--- src/rtl/gf2_31_prng_stream.sv ---
// Packs successive 31-bit PRNG states LSB-first into 32-bit stream words, one bounded burst per start.
// Optional running XOR checksum output when GF2_31_PRNG_STREAM_CSUM_EN is defined.
module gf2_31_prng_stream #(
    parameter int LEN_W = 16
) (
    input  logic             clk,
    input  logic             rst,
    input  logic             start,
    input  logic [LEN_W-1:0] len,
    output logic             busy,
    output logic             done,
    output logic             prng_enable,
    input  logic [30:0]      prng_word,
    output logic [31:0]      out_data,
    output logic             out_valid,
    input  logic             out_ready
`ifdef GF2_31_PRNG_STREAM_CSUM_EN
    ,
    output logic [31:0]      csum
`endif
);

    typedef enum logic [1:0] {
        IDLE = 2'd0,
        RUN  = 2'd1,
        DONE = 2'd2
    } state_t;

    state_t state;
    state_t state_next;

    logic [61:0]      acc;
    logic [5:0]       fill;
    logic [LEN_W-1:0] remaining;

    logic             fire;
    logic [5:0]       post;
    logic [LEN_W-1:0] rem_after;
    logic [61:0]      acc_shift;
    logic [61:0]      acc_next;
    logic [5:0]       fill_next;

    always_ff @(posedge clk) begin
        if (rst) begin
            state <= IDLE;
        end else begin
            state <= state_next;
        end
    end

    always_comb begin
        state_next = state;
        case (state)
            IDLE: begin
                if (start) begin
                    state_next = (len != '0) ? RUN : DONE;
                end
            end
            RUN: begin
                if (fire && (remaining == LEN_W'(1))) begin
                    state_next = DONE;
                end
            end
            DONE:    state_next = IDLE;
            default: state_next = IDLE;
        endcase
    end

    // The PRNG only advances when the bits left after this edge's pop fall short
    // of a word and at least one more word is still owed downstream.
    always_comb begin
        busy        = (state == RUN);
        done        = (state == DONE);
        out_valid   = busy && (fill >= 6'd32);
        out_data    = acc[31:0];
        fire        = out_valid && out_ready;
        post        = fill - (fire ? 6'd32 : 6'd0);
        rem_after   = remaining - LEN_W'(fire);
        prng_enable = busy && (post < 6'd32) && (rem_after != '0);
    end

    always_comb begin
        acc_shift = fire ? {32'b0, acc[61:32]} : acc;
        acc_next  = acc_shift;
        fill_next = post;
        if (prng_enable) begin
            acc_next  = acc_shift | ({31'b0, prng_word} << post);
            fill_next = post + 6'd31;
        end
    end

    always_ff @(posedge clk) begin
        if (rst) begin
            acc       <= '0;
            fill      <= '0;
            remaining <= '0;
        end else begin
            case (state)
                IDLE: begin
                    if (start && (len != '0)) begin
                        remaining <= len;
                    end
                end
                RUN: begin
                    acc  <= acc_next;
                    fill <= fill_next;
                    if (fire) begin
                        remaining <= rem_after;
                    end
                end
                DONE: begin
                    acc  <= '0;
                    fill <= '0;
                end
                default: begin
                    acc  <= '0;
                    fill <= '0;
                end
            endcase
        end
    end

`ifdef GF2_31_PRNG_STREAM_CSUM_EN
    // Checksum survives DONE/IDLE so software can read it after the burst.
    always_ff @(posedge clk) begin
        if (rst) begin
            csum <= '0;
        end else if ((state == IDLE) && start) begin
            csum <= '0;
        end else if (fire) begin
            csum <= csum ^ acc[31:0];
        end
    end
`endif

endmodule

--- config.mk ---
export PLATFORM = asap7
export DESIGN_NAME = gf2_31_prng_stream
export DESIGN_NICKNAME = d
export VERILOG_FILES = /design/src/rtl/gf2_31_prng_stream.sv
export SDC_FILE = /design/constraint.sdc
export NUM_CORES = 1
export LEC_CHECK = 0
export BUFFER_PORTS_ARGS = -buffer_cell BUFx2_ASAP7_75t_R
export CAP_MARGIN = 20
export CORE_UTILIZATION = 40
export CORNER = WC
export DETAILED_ROUTE_END_ITERATION = 10
export GPL_ROUTABILITY_DRIVEN = 0
export GPL_TIMING_DRIVEN = 0
export PLACE_DENSITY_LB_ADDON = 0.2
export SLEW_MARGIN = 20
export SYNTH_ARGS = -nofsm -noshare
export SYNTH_HDL_FRONTEND = slang
export SYNTH_SLANG_ARGS = --single-unit
--- constraint.sdc ---
# times in ps, capacitances in fF
create_clock -name clk -period 510 [get_ports clk]
set_input_delay 0 -clock clk [delete_from_list [all_inputs] [get_ports clk]]
set_output_delay 0 -clock clk [all_outputs]
set_load 2 [all_outputs]
==> results of run 1 <==
[Yosys cell counts, types with 15 or more instances]
| library cell | number | area share [%] |
|---|---|---|
| BUFx2_ASAP7_75t_R | 108 | 7.2 |
| DFFHQNx1_ASAP7_75t_R | 86 | 23 |
| INVx1_ASAP7_75t_R | 74 | 3.0 |
| OA21x2_ASAP7_75t_R | 70 | 6.5 |
| OR3x1_ASAP7_75t_R | 65 | 5.2 |
| AND2x2_ASAP7_75t_R | 59 | 4.7 |
| AO21x1_ASAP7_75t_R | 53 | 4.2 |
| AOI21x1_ASAP7_75t_R | 48 | 5.1 |
| NAND2x1_ASAP7_75t_R | 46 | 3.7 |
| OA211x2_ASAP7_75t_R | 42 | 4.5 |
| OR4x1_ASAP7_75t_R | 32 | 3.0 |
| AO22x1_ASAP7_75t_R | 31 | 3.7 |
| OAI22x1_ASAP7_75t_R | 26 | 3.5 |
| OR2x2_ASAP7_75t_R | 26 | 2.1 |
| AND3x1_ASAP7_75t_R | 23 | 1.8 |
| OA22x2_ASAP7_75t_R | 18 | 2.4 |
| AO221x1_ASAP7_75t_R | 15 | 2.0 |
[critical path, cell delays in order, from the launching register on]
cell	delay (ps)
DFFHQNx1_ASAP7_75t_R	94
AND4x2_ASAP7_75t_R	78
AND4x1_ASAP7_75t_R	57
AND4x1_ASAP7_75t_R	55
XOR2x2_ASAP7_75t_R	49
AND5x2_ASAP7_75t_R	50
BUFx12f_ASAP7_75t_R	30
BUFx6f_ASAP7_75t_R	35
BUFx12f_ASAP7_75t_R	34
OR4x1_ASAP7_75t_R	64
AOI21x1_ASAP7_75t_R	21
[routing by layer]
layer | wire length, um | GRT usage, % | vias to the layer above
M7 | 0 | 0 | -
M1 | - | - | 3666
M6 | 2 | 0 | 0
M5 | 90 | 2.56 | 2
M2 | 1310 | 28.3 | 5229
M3 | 1510 | 21.4 | 765
M4 | 367 | 2.64 | 82
[kinds of logic (layout without fill, tap and decap cells)]
group / Yosys count / after routing / share of synthesized area, %
XOR/XNOR: 5 / 5 / 0.734
flip-flops: 86 / 86 / 23.0
buffers and inverters: 194 / 354 / 12.0
AND/OR/NAND/NOR: 282 / 282 / 23.8
AO/OA/AOI/OAI: 355 / 355 / 40.5
[power groups by stage]
stage	registers, mW	clock network (mW)	logic [mW]
2_1_floorplan	0.208	0	0.365
3_3_place_gp	0.211	0	0.443
3_5_place_dp	0.211	0	0.444
4_1_cts	0.201	0.122	0.462
5_1_grt	0.202	0.126	0.488
6_report	0.201	0.121	0.473
[state kept, by name, summed over array words and instances, names as in the netlist]
signal,flops
state,2
remaining,16
acc,62
fill,6
[timing repair]
item                       in CTS  in global routing
hold endpoints to repair       20                  0
pin swaps                      12                  6
cloned                          2                  0
resized for setup              15                  8
setup buffers                  25                  5
hold buffers                   26                  0
setup endpoints to repair      70                 71
[area by class of cell]
type	instances	area share [%]
Buffer	118	8.00
Sequential cell	86	19.8
Timing Repair Buffer	144	8.75
Multi-Input combinational cell	642	56.2
Clock inverter	2	0.149
Clock buffer	14	1.65
Tap cell	120	2.76
Inverter	76	2.68
[path summary, 6_finish.rpt]
path	depth (start not counted)	startpoint	slack, ps	endpoint
hold / removal	5	prng_word[30]	8	acc[61]
setup reg to reg	10	remaining[7]	-88	acc[50]
hold reg to reg	1	acc[40]	75	acc[40]
setup / recovery	10	remaining[7]	-88	acc[50]
[through the flow]
| stage | hold WS (ps) | setup slack [ps] |
|---|---|---|
| after global placement | 45.1 | -88.5 |
| after floorplan | 11.9 | -33.7 |
| final | 8.43 | -88.1 |
| after CTS | 1.36 | -91.3 |
| after detailed placement | 46.7 | -87.7 |
| after global routing | 3.60 | -100 |
==> flow_results.org, run 1 <==
** Min path
- Class of the worst hold path :: in2reg

** Timing
- Based on the critical path, the design can be clocked at up to 1670 MHz.
- Fraction of the cycle the final worst path needs :: 117%
- The number of max-slew violations in the final report was 0.
- Measured slew at the worst slew-check pin :: 167 ps
- The total count of hold-check failures in the final report came to 0.
- Setup TNS :: -4805 ps
- In the post-route analysis, the smallest setup slack over all paths is -88.1 ps.
- Shortest period the worst path allows :: 598 ps
- Setup repair after global routing could not meet its margin everywhere.
- Between clock sinks in the finished design, the worst skew comes to 7.79 ps.
- Final setup viols :: 69
- Worst slew margin :: 47.9%

** Clocking
- The clock reaches the later pin of the worst-skew pair after 98 ps.
- The clock drives 86 sinks.
- TritonCTS built the clock tree.
- Clock transition at the register clock pins on the worst setup and hold paths after CTS :: 42 ps
- Clock buffers created by TritonCTS :: 9
- Library cell used as clock root buffer :: BUFx4_ASAP7_75t_R
- In this run the number of H-tree levels came out at 3.
- Maximum clock insertion buffer count :: 2

** Detailed routing
- Dividing the detail-routed wire length by the instance count gives 2.73 um.
- Via total after detailed routing :: 9744
- Post-Route WL :: 3280 um
- Using the TritonRoute via totals, the vias-per-cell ratio works out to 8.11.
- DRC violations left :: 0
- 1st-pass router iterations :: 4
- In this run, the number of DRC markers left after iteration 0 of detailed routing was 262.
- Post-DRT Antenna Nets :: 0

** Power
- Tot Pwr :: 0.795 mW
- Cell leakage power :: 1690 nW
- The worst-case IR drop observed on VDD is 2.91 mV.
- Total power divided by cell area :: 6270 mW/mm2
- The internal portion of the total power is 0.478 mW.
- Summed over all nets, the switching power comes to 0.316 mW.
- Sequential cells account for 25.3% of the total power.
- Share of total power consumed by net switching :: 39.7%
- Combinational logic is responsible for 59.5% of the overall power.
- The share of total power dissipated in the clock network is 15.2%.

** Layout
- After routing the design area is 127 um2.
- Area of the multi-input gates :: 71.4 um2
- The number of antenna diodes in the final layout is 0.
- The library cell used most frequently in the layout, excluding fill and tap cells, is BUFx2_ASAP7_75t_R.
- Leaving out fill and tap cells, the most frequent cells in the layout are 238 x BUFx2_ASAP7_75t_R, 86 x DFFHQNx1_ASAP7_75t_R, 72 x INVx1_ASAP7_75t_R, 70 x OA21x2_ASAP7_75t_R, 65 x OR3x1_ASAP7_75t_R.
- Fraction of final layout cells sized beyond drive strength 1 :: 48.9%
- In the final layout, flip-flops and latches occupy 25.1 um2.
- At the end of the flow the core is filled with cells to 47.5%.
- The net count of the finished layout is 1128.
- Number of filler instances in the final layout :: 1488
- Non-Filler Instances :: 1202
- Growth of design area from synthesis to finish :: 16.1%

** Synth
- Mean instance size in the synthesized netlist :: 0.118 um2
- Count of distinct cell types in the synthesized netlist :: 43
- Ys flop type :: DFFHQNx1_ASAP7_75t_R
- Yosys warning total :: 1
- Synthesis handed over a netlist of 922 instances.
- Post-synthesis sequential area ratio :: 23.0%
- Post-synthesis instance area :: 109 um2
- Proportion of register bits with asynchronous set or reset after synthesis :: 0%
- Total nets after synthesis :: 973
- Synthesis inferred 86 register bits.

** Job
- The tool flagged a number of max-cap violations equal to 0.

** Die
- Width of the die :: 18.5 um
- Total die area :: 343 um2
- Vertical extent of the die :: 18.5 um
- After floorplanning, the core was divided into 60 placement rows.
- Floorplan core area :: 267 um2
- Once the floorplan was initialized, standard cells occupied 40.9% of the core.
- For this design the top-level I/O count stands at 87.

** Placed design
- After detailed placement, the design holds a cell count of 1128.
- Count of input and output buffers :: 86
- Post-DP HPWL :: 2550 um
- Once placement finished, the instance area stood at 119 um2.

** GRT
- The number of global-route vias before repair is 8451.
- Global routing used 11.3% of the available tracks.
- Global-route wire length before repair :: 4810 um
- Entering global routing, the biggest net connects 15 pins.
- Overflow left after global routing :: 0

** Critical path
- The worst setup path is launched from a register.
- STA puts the critical path data required time at 583 ps.
- STA classifies the critical path endpoint as a register.
- Data arrives at the worst endpoint at 671 ps.
- The setup path with the least slack is of type reg2reg.
- Critical Path Fanout Max :: 10

** Status
- The run finished, with violations left.
- Failing checks :: negative setup slack
(Power assumes the default switching activity.)
==> run 2: changes to the inputs <==
--- a/config.mk
+++ b/config.mk
@@ -7,3 +7,3 @@
 export LEC_CHECK = 0
-export BUFFER_PORTS_ARGS = -buffer_cell BUFx2_ASAP7_75t_R
+export BUFFER_PORTS_ARGS = -buffer_cell BUFx3_ASAP7_75t_R
 export CAP_MARGIN = 20
--- a/constraint.sdc
+++ b/constraint.sdc
@@ -4,2 +4,2 @@
 set_output_delay 0 -clock clk [all_outputs]
-set_load 2 [all_outputs]
+set_load 0.5 [all_outputs]
==> run 2 against run 1 <==
Against the previous run: the run still ends with negative setup slack unresolved; cell area rose by 1.3%; register-to-register slack got worse by 3 ps; final cell count rose by 0.25%; via count rose by 0.22%; clock power rose by 7%; wire length fell by 1.2%; non-clock buffer count rose by 3; hold slack got worse by 5.0 ps; sequential cell count did not move; clock-buffer cell count fell by 2; sequential share of layout area fell by 0.25 points; power rose by 0.52%.
==> flow_results.org, run 2 (synthesis gave the netlist of run 1 again) <==
** Power
- Int Pwr :: 0.483 mW (was 0.478 mW)
- The total power draw is 0.800 mW (was 0.795 mW).
- Worst ir drop on vdd :: 2.34 mV (was 2.91 mV)
- Switching component of the power :: 0.315 mW (was 0.316 mW)
- The power density over the cells is 6220 mW/mm2 (was 6270 mW/mm2).
- Sequential cell fraction of total power :: 25.1% (was 25.3%)
- Cell leakage power :: 1740 nW (was 1690 nW)
- Combinational power share :: 58.8% (was 59.5%)
- The clock network fraction of design power is 16.1% (was 15.2%).
- The switching share of power came to 39.4% (was 39.7%).

** Layout
- Net count, final :: 1131 (was 1128)
- Highest-count cells in the layout ignoring fill and taps :: 158 x BUFx2_ASAP7_75t_R, 93 x BUFx3_ASAP7_75t_R, 86 x DFFHQNx1_ASAP7_75t_R, 72 x INVx1_ASAP7_75t_R, 70 x OA21x2_ASAP7_75t_R (was 238 x BUFx2_ASAP7_75t_R, 86 x DFFHQNx1_ASAP7_75t_R, 72 x INVx1_ASAP7_75t_R, 70 x OA21x2_ASAP7_75t_R, 65 x OR3x1_ASAP7_75t_R)
- Most frequent standard cell in the layout excluding fill and tap cells :: BUFx2_ASAP7_75t_R (unchanged)
- Number of filler instances in the final layout :: 1490 (was 1488)
- The register name with the most flops was acc (unchanged).
- Leading registers by flop count :: acc x62, remaining x16, fill x6 (unchanged)
- The number of diodes added for antenna fixing was 0 (unchanged).
- The area growth from synthesis to layout is 17.6% (was 16.1%).
- Max FFs per register :: 62 (unchanged)
- Fraction of final layout cells sized beyond drive strength 1 :: 49.0% (was 48.9%)
- Area of the multi-input gates :: 71.4 um2 (unchanged)
- The area taken by flip-flops and latches came to 25.1 um2 (unchanged).

** Detailed routing
- Detailed-route wire length per cell :: 2.69 um (was 2.73 um)
- The number of violations reported at the end of detailed-routing iteration 0 is 293 (was 262).
- DRC violations left :: 0 (unchanged)
- The per-cell via count in the routed design was 8.10 (was 8.11).
- Post-DRT Antenna Nets :: 0 (unchanged)
- Via total after detailed routing :: 9765 (was 9744)
- The detailed-router iteration count before antenna repair was 4 (unchanged).
- The wire length reported by the detailed router was 3240 um (was 3280 um).

** Timing
- Max Clk Rate :: 1660 MHz (was 1670 MHz)
- Worst hold slack :: 3.43 ps (was 8.43 ps)
- Min setup slack post-route :: -91.2 ps (was -88.1 ps)
- The fraction of the cycle the final worst path needs was 118% (was 117%).
- Final Max Slew Viols :: 0 (unchanged)
- The clock skew came to 9.40 ps (was 7.79 ps).
- The total setup violations reported at the end of the flow came to 69 (unchanged).
- Setup repair after global routing missed its margin :: true (unchanged)
- Shortest period the worst path allows :: 601 ps (was 598 ps)
- Hold Fails Final Rpt :: 0 (unchanged)
- Measured slew at the worst slew-check pin :: 150 ps (was 167 ps)
- The headroom to the max-slew limit was 53.0% (was 47.9%).

** Placed design
- The post-placement worst setup slack was -87.0 ps (was -87.7 ps).
- The HPWL after detailed placement is 2530 um (was 2550 um).
- The count of input and output buffers was 86 (unchanged).

** Clocking
- The clock edge transition at the registers on the reported setup and hold paths came to 45 ps (was 42 ps).
- The number of buffers created by CTS is 9 (unchanged).
- Library cell used as clock root buffer :: BUFx4_ASAP7_75t_R (unchanged)
- The maximum level of the CTS H-tree came to 3 (unchanged).
- CTS Sinks :: 86 (unchanged)
- CTS tree :: built (unchanged)
- The source-to-sink clock delay at the later pin of the worst-skew pair is 100 ps (was 98 ps).
- The maximum root-to-sink buffer count came to 2 (unchanged).

** Critical path
- Worst-path cell with the longest stage delay :: DFFHQNx1_ASAP7_75t_R (unchanged)
- The type of origin of the critical path is a register (unchanged).
- CP Capture Type :: register (unchanged)
- Cell-by-cell listing of the critical path :: BUFx6f -> AND4x2 -> AND4x1 -> AND4x1 -> XOR2x2 -> AND5x2 -> BUFx12f -> BUFx6f -> BUFx12f -> OR4x1 -> AOI21x1 (was AND4x2 -> AND4x1 -> AND4x1 -> XOR2x2 -> AND5x2 -> BUFx12f -> BUFx6f -> BUFx12f -> OR4x1 -> AOI21x1)
- The largest driver fanout on the critical path came to 10 (unchanged).
- The critical path class is reg2reg (unchanged).
- CP Data Arrival Time :: 674 ps (was 671 ps)
- Peak per-stage delay on the critical path :: 87 ps (was 94 ps)
- The required time at the worst-slack endpoint came to 583 ps (about the same).

** Die
- The overall die height came to 18.5 um (unchanged).
- Count of boundary I/O pins :: 87 (unchanged)
- The core area is 267 um2 (unchanged).
- Total die area :: 343 um2 (unchanged)
- Total number of placement rows :: 60 (unchanged)
- The die width came to 18.5 um (unchanged).
- The initial cell density of the core is 40.9% (unchanged).

** GRT
- Vias in the first global route :: 8367 (was 8451)
- Global-route wire length before repair :: 4800 um (was 4810 um)
- The pin count of the biggest net entering global routing was 17 (was 15).
- Overall global routing resource usage :: 11.2% (was 11.3%)
- Overflow left after global routing :: 0 (unchanged)

** Status
- Failing checks :: negative setup slack (unchanged)
- Result of the run :: finished with violations (unchanged)

** Job
- The max-cap violation count came to 0 (unchanged).

** Min path
- The kind of path behind the tightest hold check is in2reg (unchanged).
## run 2: cell count changes in the layout (fill, tap and decap cells not counted), moves of 2 or more
cell,change
BUFx4f_ASAP7_75t_R,-2
BUFx3_ASAP7_75t_R,+85
BUFx6f_ASAP7_75t_R,-2
BUFx2_ASAP7_75t_R,-80
## run 2: power by group through the flow
stage	logic (mW)	registers [mW]	clock network, mW
3_5_place_dp	0.443	0.211	0
4_1_cts	0.460	0.201	0.129
2_1_floorplan	0.360	0.208	0
5_1_grt	0.486	0.202	0.134
3_3_place_gp	0.443	0.211	0
6_report	0.470	0.201	0.129
## run 2: final cells by class
| cell class | count | area share [%] |
|---|---|---|
| buffer | 118 | 7.86 |
| clock buffer | 12 | 1.55 |
| clock inverter | 4 | 0.635 |
| inverter | 76 | 2.63 |
| multi-input combinational | 642 | 55.5 |
| sequential | 86 | 19.5 |
| tap | 120 | 2.72 |
| timing repair buffer | 147 | 9.54 |
## run 2: stage by stage
| stage | cells | utilization (%) | cell area, um2 | TNS (ps) |
|---|---|---|---|---|
| 2_1_floorplan | 922 | - | 110 | -1323 |
| 3_3_place_gp | 1128 | 45.2 | 121 | -4550 |
| 3_5_place_dp | 1128 | 45.2 | 121 | -4488 |
| 4_1_cts | 1197 | 47.9 | 128 | -4808 |
| 5_1_grt | 1205 | 48.2 | 128 | -5650 |
| 6_report | 1205 | 48.2 | 128 | -4725 |
## run 2: final timing paths
check | startpoint | endpoint | slack [ps] | cells past startpoint
setup reg to reg | remaining[8] | acc[4] | -91 | 11
setup / recovery | remaining[8] | acc[4] | -91 | 11
hold reg to reg | acc[40] | acc[40] | 75 | 1
hold / removal | len[6] | remaining[6] | 3 | 6
## run 2: worst max-delay path, delay by kind of cell, from the launching register on
family / cells / cell delay (ps)
and+or+nand+nor: 5 / 280
AOI/OAI and AO/OA: 1 / 20
buffers and inverters: 4 / 131
xor gates and xnor gates: 1 / 49
DFF: 1 / 87
## run 2: per-layer routing
layer,vias up,track usage [%],part of all wire (%),wire (um)
M6,0,0,0,0
M1,3672,-,-,-
M5,0,2.23,2.3,76
M3,703,21.4,46,1500
M4,71,2.53,11,368
M2,5319,28.2,40,1290
M7,-,0,0,0
## run 2: repair_timing
item	4_1_cts	5_1_grt
endpoints found under the setup margin	70	72
gates cloned	1	0
pin swaps	9	10
resized for setup	8	7
endpoints found under the hold margin	31	1
setup buffers	24	7
hold buffers	28	1
==> run 3: changes to the inputs <==
Settings changed: SETUP_SLACK_MARGIN from default to 10.0.
==> run 3 against run 2 <==
Against the previous run: the run still ends with negative setup slack unresolved; combinational power hardly changed; sequential share of layout area barely moved; non-clock buffer count is the same; power fell by 1.5%; first-iteration DRC count fell by 14%; largest cell class unchanged.
==> flow_results.org, run 3 (synthesis gave the netlist of run 1 again) <==
** Status
- Result of the run :: finished with violations (unchanged)
- Failing checks: negative setup slack (unchanged).

** Timing
- Measured slew at the worst slew-check pin :: 155 ps (was 150 ps)
- Setup repair after global routing missed its margin :: true (unchanged)
- The clock skew came to 8.55 ps (was 9.40 ps).
- Hold Fails Final Rpt :: 0 (unchanged)
- The fraction of the cycle the final worst path needs came to 118% (about the same).
- Shortest period the worst path allows :: 603 ps (was 601 ps)
- Worst hold slack :: 6.38 ps (was 3.43 ps)
- Min setup slack post-route :: -93.0 ps (was -91.2 ps)
- The total setup violations reported at the end of the flow is 69 (unchanged).
- The top achievable clock speed came to 1660 MHz (about the same).
- Worst slew margin :: 51.6% (was 53.0%)
- Final Max Slew Viols :: 0 (unchanged)
- The final total negative setup slack came to -5052 ps (was -4725 ps).

** Clocking
- Maximum clock insertion buffer count :: 2 (unchanged)
- The number of buffers created by CTS came to 9 (unchanged).
- The clock tree from TritonCTS was built (unchanged).
- CTS Sinks :: 86 (unchanged)
- Deepest level of the CTS H-tree :: 3 (unchanged)
- The clock edge transition at the registers on the reported setup and hold paths is 44 ps (was 45 ps).
- Insertion delay of the later-clocked pin in the worst-skew pair :: 100 ps (about the same)
- Library cell used as clock root buffer :: BUFx4_ASAP7_75t_R (unchanged)

** Detailed routing
- The remaining antenna violation count after routing was 0 (unchanged).
- The number of violations reported at the end of detailed-routing iteration 0 came to 251 (was 293).
- The remaining routing DRC violations came to 0 (unchanged).
- Detailed-route wire length per cell :: 2.69 um (about the same)
- Detail-routed via count per cell :: 8.11 (was 8.10)
- The detailed-router iteration count before antenna repair is 4 (unchanged).
- The wire length the detailed router placed on M2 is 1270 um (was 1290 um).
- The total M4 wirelength after detailed routing came to 379 um (was 368 um).
- Post-Route WL :: 3240 um (about the same)
- Via total after detailed routing :: 9773 (was 9765)
- The wire length on M3 is 1510 um (was 1500 um).

** Layout
- The most common cell after layout, fill and taps aside is BUFx2_ASAP7_75t_R (unchanged).
- The total non-filler cell area in the finished layout was 128 um2 (about the same).
- Fraction of final layout cells sized beyond drive strength 1 :: 48.9% (was 49.0%)
- Antenna fix cells :: 0 (unchanged)
- The footprint of the multi-input gates is 71.3 um2 (was 71.4 um2).
- Non-Filler Instances :: 1205 (unchanged)
- The register name with the most flops was acc (unchanged).
- Highest-count cells in the layout ignoring fill and taps :: 156 x BUFx2_ASAP7_75t_R, 95 x BUFx3_ASAP7_75t_R, 86 x DFFHQNx1_ASAP7_75t_R, 73 x INVx1_ASAP7_75t_R, 70 x OA21x2_ASAP7_75t_R (was 158 x BUFx2_ASAP7_75t_R, 93 x BUFx3_ASAP7_75t_R, 86 x DFFHQNx1_ASAP7_75t_R, 72 x INVx1_ASAP7_75t_R, 70 x OA21x2_ASAP7_75t_R)
- Final core occ :: 48.0% (was 48.2%)
- Growth of design area from synthesis to finish :: 17.3% (was 17.6%)
- Leading registers by flop count :: acc x62, remaining x16, fill x6 (unchanged)
- The layout filler cell count came to 1509 (was 1490).
- Max FFs per register :: 62 (unchanged)
- Area taken by flip-flops and latches :: 25.1 um2 (unchanged)
- The net total in the final layout was 1131 (unchanged).

** Power
- Worst ir drop on vdd :: 2.45 mV (was 2.34 mV)
- Sequential cell fraction of total power :: 25.5% (was 25.1%)
- The combinational fraction of design power was 59.8% (was 58.8%).
- The switching share of power was 39.3% (was 39.4%).
- The clock network fraction of design power is 14.7% (was 16.1%).
- The design internal power was 0.476 mW (was 0.483 mW).
- Tot Pwr :: 0.787 mW (was 0.800 mW)
- The switching power total is 0.309 mW (was 0.315 mW).
- The static leakage was 1740 nW (about the same).
- The power density over the cells was 6140 mW/mm2 (was 6220 mW/mm2).

** Critical path
- Critical register-to-register path endpoint :: acc[55] (was acc[4])
- The number of cells on the worst reg-to-reg path was 11 (unchanged).
- Buffering stage count on the worst path with inverters included :: 4 (unchanged)
- Peak per-stage delay on the critical path :: 101 ps (was 87 ps)
- CP Capture Type :: register (unchanged)
- The most numerous cell type found on the critical path is BUFx12f_ASAP7_75t_R.
- The critical path class is reg2reg (unchanged).
- Critical Path Fanout Max :: 10 (unchanged)
- Worst-path cell with the longest stage delay :: DFFHQNx1_ASAP7_75t_R (unchanged)
- Required time of the critical path :: 586 ps (was 583 ps)
- The type of origin of the critical path was a register (unchanged).
- FF-to-FF setup slack :: -93 ps (was -91 ps)
- The family of cells with the greatest summed delay on the critical path was simple AND/OR/NAND/NOR gates (unchanged).
- The data arrival time of the worst path was 679 ps (was 674 ps).
- Worst R2R Start :: remaining[1] (was remaining[8])
- Cell-by-cell listing of the critical path :: NAND2x1 -> OR5x1 -> BUFx3 -> OR3x1 -> AO32x1 -> AND5x2 -> BUFx12f -> BUFx6f -> BUFx12f -> OR4x1 -> AOI21x1 (was BUFx6f -> AND4x2 -> AND4x1 -> AND4x1 -> XOR2x2 -> AND5x2 -> BUFx12f -> BUFx6f -> BUFx12f -> OR4x1 -> AOI21x1)

** Die
- The core area came to 267 um2 (unchanged).
- The cell row count was 60 (unchanged).
- The overall die height was 18.5 um (unchanged).
- The number of top-level pins is 87 (unchanged).
- Total die area :: 343 um2 (unchanged)
- Width of the die :: 18.5 um (unchanged)
- The initial cell density of the core came to 40.9% (unchanged).

** GRT
- Overflow left after global routing :: 0 (unchanged)
- The number of global-route vias before repair was 8505 (was 8367).
- Global-route wire length before repair :: 4820 um (was 4800 um)
- Overall global routing resource usage :: 11.3% (was 11.2%)
- Largest net degree at the start of global routing :: 15 (was 17)

** Placed design
- Count of input and output buffers :: 86 (unchanged)
- The post-placement worst setup slack came to -85.3 ps (was -87.0 ps).
- The total cell area at the placement stage came to 121 um2 (unchanged).
- The HPWL after detailed placement was 2520 um (was 2530 um).
- Post-Place Cells :: 1128 (unchanged)

** Min path
- Worst Hold End :: remaining[14] (was remaining[6])
- The startpoint of the tightest hold check path is len[14] (was len[6]).
- The cell depth of the worst min-delay path came to 6 (unchanged).
- Class of the worst hold path :: in2reg (unchanged)

** Job
- The max-cap violation count came to 0 (unchanged).
==> run 3: worst min-delay path: cells and delay by family <==
family | cells | cell delay (ps)
AO/OA/AOI/OAI | 2 | 28
buffers and inverters | 3 | 77
AND/OR/NAND/NOR | 1 | 28
==> run 3: worst max-delay path by stage <==
stage / start / to / slack (ps) / cells past startpoint
3_5_place_dp: fill[5] / acc[49] / -85 / 9
5_1_grt: remaining[1] / prng_enable / -98 / 10
3_3_place_gp: fill[5] / acc[4] / -87 / 9
6_report: remaining[1] / acc[55] / -93 / 11
4_1_cts: state[0] / prng_enable / -83 / 9
2_1_floorplan: state[1] / acc[57] / -34 / 10
==> run 3: routing by layer <==
metal / vias up / part of all wire (%) / GRT usage, %
M5: 2 / 2.3 / 2.21
M7: - / 0 / 0
M6: 0 / 0.031 / 0
M2: 5309 / 39 / 27.5
M3: 713 / 47 / 21.8
M1: 3672 / - / -
M4: 77 / 12 / 3.46
==> run 3: power groups by stage <==
stage / combinational, mW / clock, mW / sequential [mW]
finish: 0.471 / 0.115 / 0.201
global route: 0.487 / 0.121 / 0.202
CTS: 0.463 / 0.117 / 0.201
detailed placement: 0.443 / 0 / 0.211
global placement: 0.444 / 0 / 0.211
floorplan: 0.360 / 0 / 0.208
==> run 3: repair_timing <==
action | CTS | global route
gates cloned | 2 | 0
resized for setup | 14 | 8
pin swaps | 10 | 1
hold endpoints to repair | 31 | 0
hold buffers | 28 | 0
setup buffers | 30 | 1
endpoints found under the setup margin | 71 | 78
==> run 3: cell type report <==
| type | instances | share of cell area (%) |
|---|---|---|
| plain buffers | 118 | 7.93 |
| clock buffers | 14 | 1.52 |
| clock inverters | 2 | 0.307 |
| inverters | 76 | 2.64 |
| multi-input cells | 642 | 55.6 |
| flip-flops and latches | 86 | 19.6 |
| well taps | 120 | 2.73 |
| repair buffers | 147 | 9.67 |
